<file path="src/rtl/mbist_march_ctrl.sv">
// March C- MBIST sequencer for a single-port memory with a RD_LATENCY-deep
// read-compare pipeline. Reports pass/fail, first failing address and a
// saturating mismatch count.
module mbist_march_ctrl #(
  parameter int DATA_WIDTH = 8,
  parameter int ADDR_WIDTH = 4,
  parameter int NUM_WORDS  = 16,
  parameter int RD_LATENCY = 2
) (
  input  logic                  clk,
  input  logic                  rst,
  input  logic                  start,
  output logic                  busy,
  output logic                  done,
  output logic                  fail,
  output logic [ADDR_WIDTH-1:0] fail_addr,
  output logic [7:0]            fail_count,
  output logic                  mem_write_read,
  output logic [ADDR_WIDTH-1:0] mem_address,
  output logic [DATA_WIDTH-1:0] mem_wdata,
  input  logic [DATA_WIDTH-1:0] mem_rdata
);

  typedef enum logic [2:0] {S_IDLE, S_SETUP, S_RUN, S_DRAIN, S_DONE} state_t;
  typedef enum logic [2:0] {E_M0, E_M1, E_M2, E_M3, E_M4, E_M5} elem_t;

  localparam logic [ADDR_WIDTH-1:0] LAST_ADDR = ADDR_WIDTH'(NUM_WORDS - 1);
  localparam int DCW = (RD_LATENCY > 1) ? $clog2(RD_LATENCY) : 1;
  localparam logic [DCW-1:0] DRAIN_LAST = DCW'(RD_LATENCY - 1);

  state_t                state, state_d;
  elem_t                 elem, elem_d, elem_nxt;
  logic                  op_sel, op_sel_d;
  logic [ADDR_WIDTH-1:0] addr, addr_d;
  logic [DATA_WIDTH-1:0] wdata, wdata_d, wdata_nxt;
  logic [DCW-1:0]        drain, drain_d;
  logic                  start_acc;

  logic                  elem_down, elem_two_ops, exp_ones, nxt_down;
  logic                  op_is_write, last_op, last_addr, rd_push;
  logic [DATA_WIDTH-1:0] rd_exp;

  logic                  pv [RD_LATENCY];
  logic [ADDR_WIDTH-1:0] pa [RD_LATENCY];
  logic [DATA_WIDTH-1:0] pe [RD_LATENCY];
  logic                  mismatch;

  // Decode of the current element and the current RUN operation
  always_comb begin
    elem_down    = (elem == E_M3) || (elem == E_M4) || (elem == E_M5);
    elem_two_ops = (elem != E_M0) && (elem != E_M5);
    exp_ones     = (elem == E_M2) || (elem == E_M4);
    op_is_write  = (elem == E_M0) || op_sel;
    last_op      = !elem_two_ops || op_sel;
    last_addr    = elem_down ? (addr == '0) : (addr == LAST_ADDR);
    rd_push      = (state == S_RUN) && !op_is_write;
    rd_exp       = exp_ones ? '1 : '0;
    elem_nxt     = elem_t'(elem + 3'd1);
    nxt_down     = (elem_nxt == E_M3) || (elem_nxt == E_M4) || (elem_nxt == E_M5);
    wdata_nxt    = wdata;
    case (elem_nxt)
      E_M1, E_M3:       wdata_nxt = '1;
      E_M0, E_M2, E_M4: wdata_nxt = '0;
      default:          wdata_nxt = wdata;
    endcase
  end

  // Next-state and sequencing counters
  always_comb begin
    state_d   = state;
    elem_d    = elem;
    op_sel_d  = op_sel;
    addr_d    = addr;
    wdata_d   = wdata;
    drain_d   = drain;
    start_acc = 1'b0;
    case (state)
      S_IDLE, S_DONE: begin
        if (start) begin
          start_acc = 1'b1;
          state_d   = S_SETUP;
          elem_d    = E_M0;
          op_sel_d  = 1'b0;
          addr_d    = '0;
          wdata_d   = '0;
        end
      end
      S_SETUP: begin
        state_d  = S_RUN;
        op_sel_d = 1'b0;
      end
      S_RUN: begin
        if (!last_op) begin
          op_sel_d = 1'b1;
        end else begin
          op_sel_d = 1'b0;
          if (!last_addr) begin
            addr_d = elem_down ? addr - 1'b1 : addr + 1'b1;
          end else if (elem == E_M5) begin
            state_d = S_DRAIN;
            drain_d = '0;
          end else begin
            state_d = S_SETUP;
            elem_d  = elem_nxt;
            addr_d  = nxt_down ? LAST_ADDR : '0;
            wdata_d = wdata_nxt;
          end
        end
      end
      S_DRAIN: begin
        if (drain == DRAIN_LAST) state_d = S_DONE;
        else                     drain_d = drain + 1'b1;
      end
      default: state_d = S_IDLE;
    endcase
  end

  // State and sequencing registers
  always_ff @(posedge clk or posedge rst) begin
    if (rst) begin
      state  <= S_IDLE;
      elem   <= E_M0;
      op_sel <= 1'b0;
      addr   <= '0;
      wdata  <= '0;
      drain  <= '0;
    end else begin
      state  <= state_d;
      elem   <= elem_d;
      op_sel <= op_sel_d;
      addr   <= addr_d;
      wdata  <= wdata_d;
      drain  <= drain_d;
    end
  end

  // Read-compare pipeline: tracks {valid, address, expected} per issued read
  always_ff @(posedge clk or posedge rst) begin
    if (rst) begin
      for (int unsigned i = 0; i < RD_LATENCY; i++) begin
        pv[i] <= 1'b0;
        pa[i] <= '0;
        pe[i] <= '0;
      end
    end else begin
      pv[0] <= rd_push;
      pa[0] <= addr;
      pe[0] <= rd_exp;
      for (int unsigned i = 1; i < RD_LATENCY; i++) begin
        pv[i] <= pv[i-1];
        pa[i] <= pa[i-1];
        pe[i] <= pe[i-1];
      end
    end
  end

  assign mismatch = pv[RD_LATENCY-1] && (mem_rdata != pe[RD_LATENCY-1]);

  // Fail status: cleared on start acceptance, updated on each mismatch
  always_ff @(posedge clk or posedge rst) begin
    if (rst) begin
      fail       <= 1'b0;
      fail_addr  <= '0;
      fail_count <= '0;
    end else if (start_acc) begin
      fail       <= 1'b0;
      fail_addr  <= '0;
      fail_count <= '0;
    end else if (mismatch) begin
      fail <= 1'b1;
      if (!fail) fail_addr <= pa[RD_LATENCY-1];
      if (fail_count != 8'hFF) fail_count <= fail_count + 8'd1;
    end
  end

  assign busy           = (state == S_SETUP) || (state == S_RUN) || (state == S_DRAIN);
  assign done           = (state == S_DONE);
  assign mem_write_read = (state == S_RUN) && op_is_write;
  assign mem_address    = addr;
  assign mem_wdata      = wdata;

endmodule
</file>
<file path="config.mk">
export PLATFORM = ihp-sg13g2
export DESIGN_NAME = mbist_march_ctrl
export DESIGN_NICKNAME = d
export VERILOG_FILES = /design/src/rtl/mbist_march_ctrl.sv
export SDC_FILE = /design/constraint.sdc
export NUM_CORES = 1
export LEC_CHECK = 0
export BUFFER_PORTS_ARGS = -buffer_cell sg13g2_buf_2
export CAP_MARGIN = 20
export CELL_PAD_IN_SITES_DETAIL_PLACEMENT = 1
export CELL_PAD_IN_SITES_GLOBAL_PLACEMENT = 2
export CORE_ASPECT_RATIO = 1.2
export CORE_MARGIN = 20
export CORE_UTILIZATION = 39
export DETAILED_ROUTE_END_ITERATION = 10
export PLACE_DENSITY_LB_ADDON = 0.1
export SLEW_MARGIN = 20
export SYNTH_ARGS = -nofsm -noshare
export SYNTH_HDL_FRONTEND = slang
export SYNTH_SLANG_ARGS = --single-unit
</file>
<file path="constraint.sdc">
create_clock -name clk -period 2.1 [get_ports clk]
set_input_delay 0.42 -clock clk [delete_from_list [all_inputs] [get_ports clk]]
set_output_delay 0.42 -clock clk [all_outputs]
set_load 0.1 [all_outputs]
</file>
After elaboration in Yosys (flattened, before gate mapping) --
Index checks and enable logic that the tools add are counted.
Storage, ports and cells: bits in writable memories 0, bits in latches 0, input port bits 11, memories 0, memory bits (read-only) 0, register bits after elaboration 59
Cells by class: eq/ne operators 26, $add $sub $neg 5, $mul 0, div/mod/pow operators 0, bitwise gates (word level) 0, mux-type cells 44, reductions and logical operators 36, shift operators 0, magnitude comparators 0
Operator list (count):
- $mux W8 | 8
- $mux W4 | 9
- $pmux W8 S2 | 2
- $mux W3 | 8
- $eq A3 B2 Y1 const B | 6
- $eq A3 B3 Y1 const B | 5
- $ne A2 B2 Y1 const B | 6
- $pmux W3 S4 | 1
- $reduce_and A4 Y1 | 3
- $mux W1 | 11
- $logic_not A3 Y1 | 3
- $logic_or A1 B1 Y1 | 9
- $add A8 B1 Y8 const B | 1
- $ne A8 B8 Y1 | 1
- $ne A8 B8 Y1 const B | 1
- $pmux W4 S2 | 1
- $reduce_bool A2 Y1 | 4
- $eq A3 B1 Y1 const B | 2
- $ne A3 B3 Y1 const B | 2
- $pmux W3 S2 | 1
- $reduce_and A2 Y1 | 3
- $reduce_and A6 Y1 | 1
- $reduce_bool A3 Y1 | 2
- $reduce_and A5 Y1 | 1
- 15 further kinds | 20

Longest topological paths before layout --
Gate-level depths: netlist of the first run.
depth after elaboration 9, mapped depth 7

Worst setup path after synthesis of the first run --
No wires, ideal clock.
path kind register to register, from register addr[0] (netlist: mem_address[0]), to register elem[1], library setup time 0.119 ns, arrival 1.317 ns, buffers on the path 2, cell stages (with the launch flop) 8, clock period less this slack 1.436 ns, required time 1.981 ns, setup slack 0.664 ns, path through dfrbpq_1 > buf_8 > and4_2 > buf_2 > a22oi_1 > o21ai_1 > a21oi_1 > or2_1
Between the ends: longest elaborated chain between the ends 4
RTL lines:
- start: declaration | line 34 | logic [ADDR_WIDTH-1:0] addr, addr_d;
- start signal: assignment | line 131 | addr <= addr_d;
- $eq A4 B4 Y1 / $logic_not A4 Y1 (equally long branches) | line 55 | last_addr = elem_down ? (addr == '0) : (addr == LAST_ADDR);
- $mux W1 (*) | line 55
- $ne A2 B2 Y1 (no source line) (*)
- $reduce_and A5 Y1 (no source line) (*)
- end signal: assignment | line 129 | elem <= elem_d;
- end: declaration | line 32 | elem_t elem, elem_d, elem_nxt;
Mark *: on every way between the ends. The rest lies on a longest branch, timed or not. A chain may end at the register's enable or synchronous reset.

Final worst setup path of the first run --
from register elem[2], to output mem_write_read
Between the ends: longest elaborated chain between the ends 3
RTL lines:
- $logic_not A3 Y1 | line 53 | op_is_write = (elem == E_M0) || op_sel;
- $logic_or A1 B1 Y1 | line 53
- $logic_and A1 B1 Y1 | line 178 | assign mem_write_read = (state == S_RUN) && op_is_write;
- end: declaration | line 18 | output logic mem_write_read,
No other way between the ends.

==> results of run 1 <==
-- layout by cell type, fill, tap and decap left out --
cell	Yosys	layout
mux2_2	1	1
or2_1	3	3
nand2b_2	1	1
and3_2	1	1
dfrbpq_1	38	38
nand2b_1	10	10
buf_4	4	9
a221oi_1	4	4
a21oi_2	1	1
and4_1	2	2
a21o_1	8	8
nor4_2	2	2
nand3_1	7	7
o21ai_1	21	21
inv_1	18	20
and4_2	1	1
xnor2_1	4	4
nor3_1	12	12
buf_1	9	16
and3_1	3	3
buf_2	2	38
or4_2	1	1
or3_1	4	4
nand2_1	22	22
nand3b_1	2	2
a21oi_1	18	18
nor2_1	13	13
and2_1	4	4
nor4_1	4	4
a22oi_1	9	9
or3_2	1	1
nand4_1	5	5
nor2b_1	4	4
-- metrics by stage --
step,power (mW),hold slack (ps),instances,worst slack [ps],utilization (%)
after global routing,2.57,198,289,413,46.3
after floorplan,1.94,184,240,664,-
after global placement,2.13,184,278,591,44.8
after detailed placement,2.14,185,278,586,44.8
after CTS,2.46,197,289,503,46.3
final,2.44,195,289,535,46.3
-- routing by layer --
| metal | up-vias | share of wire (%) |
|---|---|---|
| Metal5 | - | 0 |
| Metal2 | 856 | 56 |
| Metal4 | 0 | 1.5 |
| Metal3 | 19 | 42 |
| Metal1 | 969 | - |
-- critical path, delay by kind of cell (launching register included) --
family	cells	cell delay, ps
DFF	1	180
and+or+nand+nor	1	220
AOI/OAI and AO/OA	1	110
buffers and inverters	3	410
-- power by group through the flow --
stage / Clock (mW) / Combinational (mW) / Sequential [mW]
after global routing: 0.362 / 1.02 / 1.18
after CTS: 0.327 / 0.957 / 1.17
after detailed placement: 0 / 0.956 / 1.18
after floorplan: 0 / 0.659 / 1.28
final: 0.315 / 0.951 / 1.17
after global placement: 0 / 0.951 / 1.18
-- path summary, 6_finish.rpt --
kind                            cells past startpoint                   endpoint
worst max-delay path                                5             mem_write_read
max in group asynchronous                           3       state[2]$_DFFE_PP0P_
worst min register to register                      0            pe[6]$_DFF_PP0_
worst max register to register                      6           fail$_DFFE_PP0P_
min in group asynchronous                           2  fail_count[7]$_DFFE_PP0P_
worst min-delay path                                0            pe[6]$_DFF_PP0_
-- state kept, by name, indices dropped and copies added, names as in the netlist --
name and flops:
pa 8, fail 1, drain 1, pe 2, elem 3, fail_count 8, op_sel 1, mem_wdata 1
state 3, pv 2, mem_address 4, fail_addr 4
-- cell type report --
class,instances,share of cell area (%)
Sequential cell,38,43.9
Multi-Input combinational cell,168,39.6
Timing Repair Buffer,54,10.9
Clock buffer,9,3.08
Inverter,18,2.31
Clock inverter,2,0.257
-- kinds of logic after synthesis --
kind of cell	count (synthesis)
and+or+nand+nor	102
AOI/OAI and AO/OA	61
DFF	38
buffers and inverters	34
xor gates and xnor gates	4
muxes	1
==> flow_summary.json, run 1 <==
{
  "outcome": "completed",
  "critical_path.max_fanout": 8,
  "slew-limit-headroom_pct": 81.3,
  "tapCellCount": 0,
  "detail-route-antenna-nets": 0,
  "maxSlewViolCount": 0,
  "fp.dieW_um": 130,
  "clkPwrFrac_pct": 12.9,
  "ys_ff_latch": 38,
  "fin_nets": 300,
  "skew_ps": 3.37,
  "gp_congestion": 0.542,
  "drt_pass1_iterations": 4,
  "dp_hpwl_mm": 5.90,
  "pwr-share-comb_pct": 39.0,
  "dieArea_um2": 19300,
  "power_frac_seq_pct": 48.0,
  "routed-wl-metal3_mm": 3.26,
  "metal2_length_mm": 4.33,
  "dieHeight_um": 148,
  "crit_type": "flip-flop to output pin",
  "fin_setup_tns_ps": 0,
  "post_synth_xor_area_fraction_pct": 1.53,
  "post-route-period-util_pct": 74.5,
  "cpPeakStageDelay_ps": 220,
  "cts_num_sinks": 38,
  "synth_compound_area_share_pct": 16.4,
  "drive_gt1_share_pct": 19.4,
  "clockRootBuffer": "buf_4",
  "layout_min_cycle_time_ps": 1560,
  "setup_viol_count_final": 0,
  "avgRoutedWirePerCell_um": 26.7,
  "cap_viol_max_count": 0,
  "cellPowerDensity_nw_per_um2": 574,
  "worstSetupStartpoint": "elem[2]$_DFFE_PP0P_",
  "dr_wl_metal4_um": 117,
  "synth_most_common_cell": "dfrbpq_1",
  "fin_area_um2": 4240,
  "synthCells": 240,
  "ys_top_cells_by_area": "dfrbpq_1, o21ai_1, a21oi_1, nand2_1, nor3_1",
  "clockBufferDepth": 2,
  "hold_class": "flip-flop to flip-flop",
  "totalWireLength_mm": 7.71,
  "hold_viol_final": 0,
  "drt_iter0_drc": 117,
  "avgSynthCellArea_um2": 15.9,
  "htreeDepth": 3,
  "row_count": 27,
  "hold_buffers": 0,
  "yosysWarnings": 1,
  "initial_utilization_pct": 41.5,
  "p_sw_share_pct": 38.7,
  "fmax_ghz": 0.639,
  "fillers": 661,
  "grt-ovfl-total": 0,
  "synth_top_area_share_pct": 48.9,
  "tightest_slew_ps": 468,
  "ys_top_cells_by_count": "dfrbpq_1, nand2_1, o21ai_1",
  "grt_antenna_before_repair": 0,
  "syn-num-nets": 251,
  "arrival_ps": 1140,
  "use_metal4_pct": 0,
  "path_cells": "buf_1 > nor3_1 > o21ai_1 > inv_1 > buf_2",
  "cts_buffers": 9,
  "r2r-start": "state[2]$_DFFE_PP0P_",
  "cp_slowest_cell": "nor3_1",
  "synth_simple_gate_area_share_pct": 25.7,
  "synth_comb_area_leader": "simple AND/OR/NAND/NOR gates",
  "critPathLaunchType": "flip-flop",
  "peakVddDrop_mv": 7.27,
  "drcViolationCount": 0,
  "ys_seq_area_share_pct": 48.9,
  "antennaDiodeCount": 0,
  "grt_pass1_wl_mm": 12.5,
  "netlist.top_cell.by_area": "dfrbpq_1",
  "synth_flop_cell": "dfrbpq_1",
  "track_usage_pct": 5.79,
  "postCtsSetupRepairBufs": 0,
  "grtUsagemetal2_pct": 15.9,
  "p_switching_uw": 942,
  "multi_input_area_um2": 1680,
  "clk_pin_slew_ps": 40,
  "port_buffers": 38,
  "syn2layout_area_growth_pct": 11.5,
  "cts_tree": "done",
  "io_pins": 39,
  "rsz0062_at_grt": "no",
  "hp-start": "pe[14]$_DFF_PP0_",
  "grt.busiest_layer": "Metal2",
  "required_ps": 1680,
  "clk_latency_ps": 220,
  "core-area_um2": 9160,
  "cp-end-kind": "output pin",
  "drt-vias-per-instance": 6.38,
  "grt_max_degree": 9,
  "netlist_area_um2": 3800,
  "synth.mux.area_fraction_pct": 0.525,
  "num_vias": 1844,
  "seq_area_um2": 1860,
  "intPower_mw": 1.49,
  "p_leak_nw": 296,
  "grt_pass1_vias": 1953,
  "placed_area_um2": 4100,
  "rrSetupSlack_ps": 660,
  "synth.distinct_cells": 34,
  "use_metal3_pct": 8.37,
  "cts_resized": 0,
  "drv_fanout": 0
}
(Power assumes the default switching activity.)
==> run 2, diff against run 1 <==
- CORE_UTILIZATION: 39 -> 37
- clock period: 2.1 -> 1.6 ns (I/O delays scaled with it)
==> flow_summary.json, run 2 (synthesis results as in run 1) <==
{
  "num_vias": 1811,
  "grt_max_degree": 9,
  "final_cell_mix": "buf_2, dfrbpq_1, nand2_1",
  "p_leak_nw": 330,
  "path_cells": "nand2b_2 > nor2_2 > o21ai_1 > inv_1 > buf_2",
  "grt-ovfl-total": 0,
  "intPower_mw": 1.98,
  "arrival_ps": 1100,
  "drt_pass1_iterations": 4,
  "slew-limit-headroom_pct": 74.1,
  "dp.cells": 283,
  "r2r-start": "elem[1]$_DFFE_PP0P_",
  "setup_viol_count_final": 0,
  "fp.dieW_um": 133,
  "htreeDepth": 3,
  "cp_slowest_cell": "dfrbpq_1",
  "cellPowerDensity_nw_per_um2": 752,
  "power_frac_seq_pct": 47.9,
  "top_regs": "fail_count: 8 flops, pa: 8 flops",
  "design_power_total_mw": 3.22,
  "antennaDiodeCount": 0,
  "cpPeakStageDelay_ps": 220,
  "placed_area_um2": 4140,
  "holdPathEnd": "pa[0]$_DFF_PP0_",
  "hold_buffers": 0,
  "drcViolationCount": 0,
  "gp_congestion": 0.521,
  "layout_min_cycle_time_ps": 1420,
  "peakVddDrop_mv": 6.02,
  "grt_antenna_before_repair": 0,
  "rsz0062_at_grt": "no",
  "cts_resized": 0,
  "detail-route-antenna-nets": 0,
  "clk_pin_slew_ps": 40,
  "row_count": 28,
  "cp-end-kind": "output pin",
  "fmax_ghz": 0.704,
  "finish.utilization_pct": 43.9,
  "cts_num_sinks": 38,
  "fin_area_um2": 4280,
  "hold_class": "flip-flop to flip-flop",
  "fin_nets": 305,
  "p_sw_share_pct": 38.5,
  "dieArea_um2": 20000,
  "grt_pass1_wl_mm": 11.7,
  "cts_tree": "done",
  "critical_path.max_fanout": 6,
  "cap_viol_max_count": 0,
  "clkPwrFrac_pct": 13.1,
  "cts_buffers": 9,
  "avgRoutedWirePerCell_um": 25.8,
  "holdWs_ps": 196,
  "clk_latency_ps": 230,
  "syn2layout_area_growth_pct": 12.6,
  "tightest_slew_ps": 649,
  "totalWireLength_mm": 7.60,
  "hold_viol_final": 0,
  "required_ps": 1280,
  "grt_pass1_vias": 1838,
  "min_path_cells": 0,
  "dp_hpwl_mm": 5.92,
  "drt_iter0_drc": 98,
  "maxSlewViolCount": 0,
  "drt-vias-per-instance": 6.16,
  "reg2reg_depth": 6,
  "drv_fanout": 0,
  "clockBufferDepth": 2,
  "track_usage_pct": 5.39,
  "pwr-share-comb_pct": 39.0,
  "final_cells": 294,
  "p_switching_mw": 1.24,
  "postCtsSetupRepairBufs": 0,
  "initial_utilization_pct": 39.0,
  "outcome": "completed",
  "post-route-period-util_pct": 88.8,
  "drive_gt1_share_pct": 19.7,
  "fin_setup_tns_ps": 0,
  "hp-start": "pa[4]$_DFF_PP0_",
  "core-area_um2": 9750,
  "clockRootBuffer": "buf_4",
  "io_pins": 39,
  "tapCellCount": 0,
  "port_buffers": 38,
  "crit_type": "flip-flop to output pin",
  "r2r_end": "elem[1]$_DFFE_PP0P_",
  "final_common_cell": "buf_2",
  "critPathLaunchType": "flip-flop",
  "rrSetupSlack_ps": 300,
  "skew_ps": 6.89,
  "finalWorstSetupSlack_ps": 180,
  "dieHeight_um": 151,
  "pre_cts_slack_ps": 154
}
==> run 2: changes by cell type in the layout (fill, tap and decap cells not counted), sizes merged <==
| cell | change |
|---|---|
| buf | +5 |
==> run 2: worst max-delay path, delay by kind of cell (launching register included) <==
family	cells	cell delay, ps
simple gates	2	320
flops	1	220
buf+inv	2	250
compound gates	1	80
==> run 2: routing by layer <==
layer / wire [um] / track usage, %
Metal4: 36 / 0
Metal5: 0 / 0
Metal3: 3210 / 7.81
Metal2: 4350 / 14.8
==> run 2: worst max-delay path by stage <==
stage                                     startpoint                        to  cells past startpoint
final                           state[2]$_DFFE_PP0P_            mem_write_read                      5
after global routing            state[2]$_DFFE_PP0P_            mem_write_read                      5
after CTS                       state[2]$_DFFE_PP0P_            mem_write_read                      5
after detailed placement                mem_rdata[1]  fail_addr[3]$_DFFE_PP0P_                      6
after global placement                  mem_rdata[6]  fail_addr[2]$_DFFE_PP0P_                      6
after floorplan           mem_address[0]$_DFFE_PP0P_       elem[1]$_DFFE_PP0P_                      7
==> run 2: final cells by class <==
cell class              instances  area [um^2]
clock buffers                   9          131
multi-input cells             168         1680
repair buffers                 59          499
fillers                       705         5470
clock inverters                 2         10.9
flip-flops and latches         38         1860
inverters                      18         98.0
==> run 2: power by group through the flow <==
stage / sequential, mW / clock (mW) / combinational, mW
2_1_floorplan: 1.68 / 0 / 0.865
3_5_place_dp: 1.56 / 0 / 1.26
6_report: 1.54 / 0.423 / 1.25
5_1_grt: 1.56 / 0.483 / 1.34
4_1_cts: 1.54 / 0.441 / 1.27
3_3_place_gp: 1.56 / 0 / 1.26
==> run 3, diff against run 2 <==
==> constraint.sdc (replaced) <==
create_clock -name clk -period 1.6 [get_ports clk]
set_input_delay 0.32 -clock clk [delete_from_list [all_inputs] [get_ports clk]]
set_output_delay 0.32 -clock clk [all_outputs]
set_load 0.05 [all_outputs]
==> flow_summary.json, run 3 (synthesis results as in run 1) <==
{
  "outcome": "completed",
  "required_ps": 1280,
  "finish.utilization_pct": 43.8,
  "critPathLaunchType": "flip-flop",
  "hold_class": "flip-flop to flip-flop",
  "cp-end-kind": "output pin",
  "drcViolationCount": 0,
  "post-route-period-util_pct": 89.8,
  "drv_fanout": 0,
  "drt_pass1_iterations": 4,
  "p_leak_nw": 329,
  "port_buffers": 38,
  "power_frac_seq_pct": 52.3,
  "hp-start": "pa[5]$_DFF_PP0_",
  "rsz0062_at_grt": "no",
  "clk_latency_ps": 230,
  "cts_resized": 0,
  "min_path_cells": 0,
  "fin_nets": 303,
  "track_usage_pct": 5.53,
  "drt_iter0_drc": 103,
  "cap_viol_max_count": 0,
  "clockBufferDepth": 2,
  "cellPowerDensity_nw_per_um2": 689,
  "cts_num_sinks": 38,
  "arrival_ps": 1120,
  "fp.dieW_um": 133,
  "initial_utilization_pct": 39.0,
  "clockRootBuffer": "buf_4",
  "grt_antenna_before_repair": 0,
  "holdPathEnd": "pa[1]$_DFF_PP0_",
  "p_switching_uw": 966,
  "final_common_cell": "buf_2",
  "rrSetupSlack_ps": 320,
  "layout_min_cycle_time_ps": 1440,
  "postCtsSetupRepairBufs": 0,
  "top_regs": "fail_count: 8 flops, pa: 8 flops",
  "grt-ovfl-total": 0,
  "design_power_total_mw": 2.94,
  "syn2layout_area_growth_pct": 12.3,
  "skew_ps": 6.44,
  "pwr-share-comb_pct": 33.3,
  "fin_setup_tns_ps": 0,
  "slew-limit-headroom_pct": 72.9,
  "core-area_um2": 9750,
  "peakVddDrop_mv": 4.30,
  "p_sw_share_pct": 32.8,
  "io_pins": 39,
  "intPower_mw": 1.98,
  "cts_buffers": 9,
  "grt_pass1_vias": 1949,
  "num_vias": 1802,
  "row_count": 28,
  "grt_pass1_wl_mm": 12.3,
  "detail-route-antenna-nets": 0,
  "gp_congestion": 0.521,
  "setup_viol_count_final": 0,
  "dieArea_um2": 20000,
  "avgRoutedWirePerCell_um": 26.1,
  "htreeDepth": 3,
  "fmax_ghz": 0.696,
  "grt_max_degree": 9,
  "tightest_slew_ps": 679,
  "drt-vias-per-instance": 6.17,
  "dieHeight_um": 151,
  "r2r-start": "mem_address[1]$_DFFE_PP0P_",
  "cts_tree": "done",
  "antennaDiodeCount": 0,
  "tapCellCount": 0,
  "dp_hpwl_mm": 5.90,
  "hold_viol_final": 0,
  "maxSlewViolCount": 0,
  "critical_path.max_fanout": 7,
  "totalWireLength_mm": 7.61,
  "crit_type": "flip-flop to output pin",
  "clk_pin_slew_ps": 40,
  "r2r_end": "mem_address[3]$_DFFE_PP0P_",
  "final_cell_mix": "buf_2, dfrbpq_1, nand2_1",
  "reg2reg_depth": 5,
  "hold_buffers": 0,
  "drive_gt1_share_pct": 20.5,
  "clkPwrFrac_pct": 14.4
}
run 3: cell count changes in the layout (fill, tap and decap cells not counted), sizes merged:
cell	delta
buf	-2
run 3: through the flow:
step | setup slack [ps] | hold WS (ps) | area [um^2] | std cells
final | 163 | 195 | 4270 | 292
after global routing | 39.7 | 200 | 4270 | 292
after CTS | 137 | 196 | 4270 | 292
after detailed placement | 122 | 185 | 4130 | 281
after global placement | 186 | 184 | 4130 | 281
after floorplan | 330 | 184 | 3800 | 240
run 3: worst max path at each step:
stage,startpoint,end,slack (ps),depth (start not counted)
2_1_floorplan,mem_address[0]$_DFFE_PP0P_,elem[1]$_DFFE_PP0P_,330,6
3_3_place_gp,mem_rdata[5],fail_addr[2]$_DFFE_PP0P_,190,6
3_5_place_dp,mem_rdata[4],fail_addr[0]$_DFFE_PP0P_,120,6
4_1_cts,elem[0]$_DFFE_PP0P_,mem_write_read,140,5
5_1_grt,state[2]$_DFFE_PP0P_,mem_write_read,40,5
6_report,elem[0]$_DFFE_PP0P_,mem_write_read,160,5
run 3: worst max-delay path, stage by stage, from the launching register on:
cell      delay, ps
dfrbpq_1        240
buf_1           130
nor3_1          250
o21ai_1         100
inv_1            40
buf_2           140
run 3: cell type report:
| class | instances | area, um^2 |
|---|---|---|
| Clock buffer | 9 | 131 |
| Multi-Input combinational cell | 168 | 1680 |
| Fill cell | 714 | 5480 |
| Timing Repair Buffer | 57 | 490 |
| Inverter | 18 | 98.0 |
| Sequential cell | 38 | 1860 |
| Clock inverter | 2 | 10.9 |
run 3: routing by layer:
| layer | vias to the layer above | global-route usage, % | routed length (um) |
|---|---|---|---|
| Metal4 | 0 | 0 | 84 |
| Metal1 | 972 | - | - |
| Metal5 | - | 0 | 0 |
| Metal2 | 821 | 14.8 | 4290 |
| Metal3 | 9 | 8.24 | 3230 |
run 3: power groups by stage:
stage               Clock (mW)  Sequential (mW)  Combinational [mW]
floorplan                    0             1.61               0.657
global placement             0             1.55               0.988
detailed placement           0             1.55               0.992
CTS                      0.441             1.54               0.995
global route             0.483             1.55                1.07
finish                   0.425             1.54               0.979
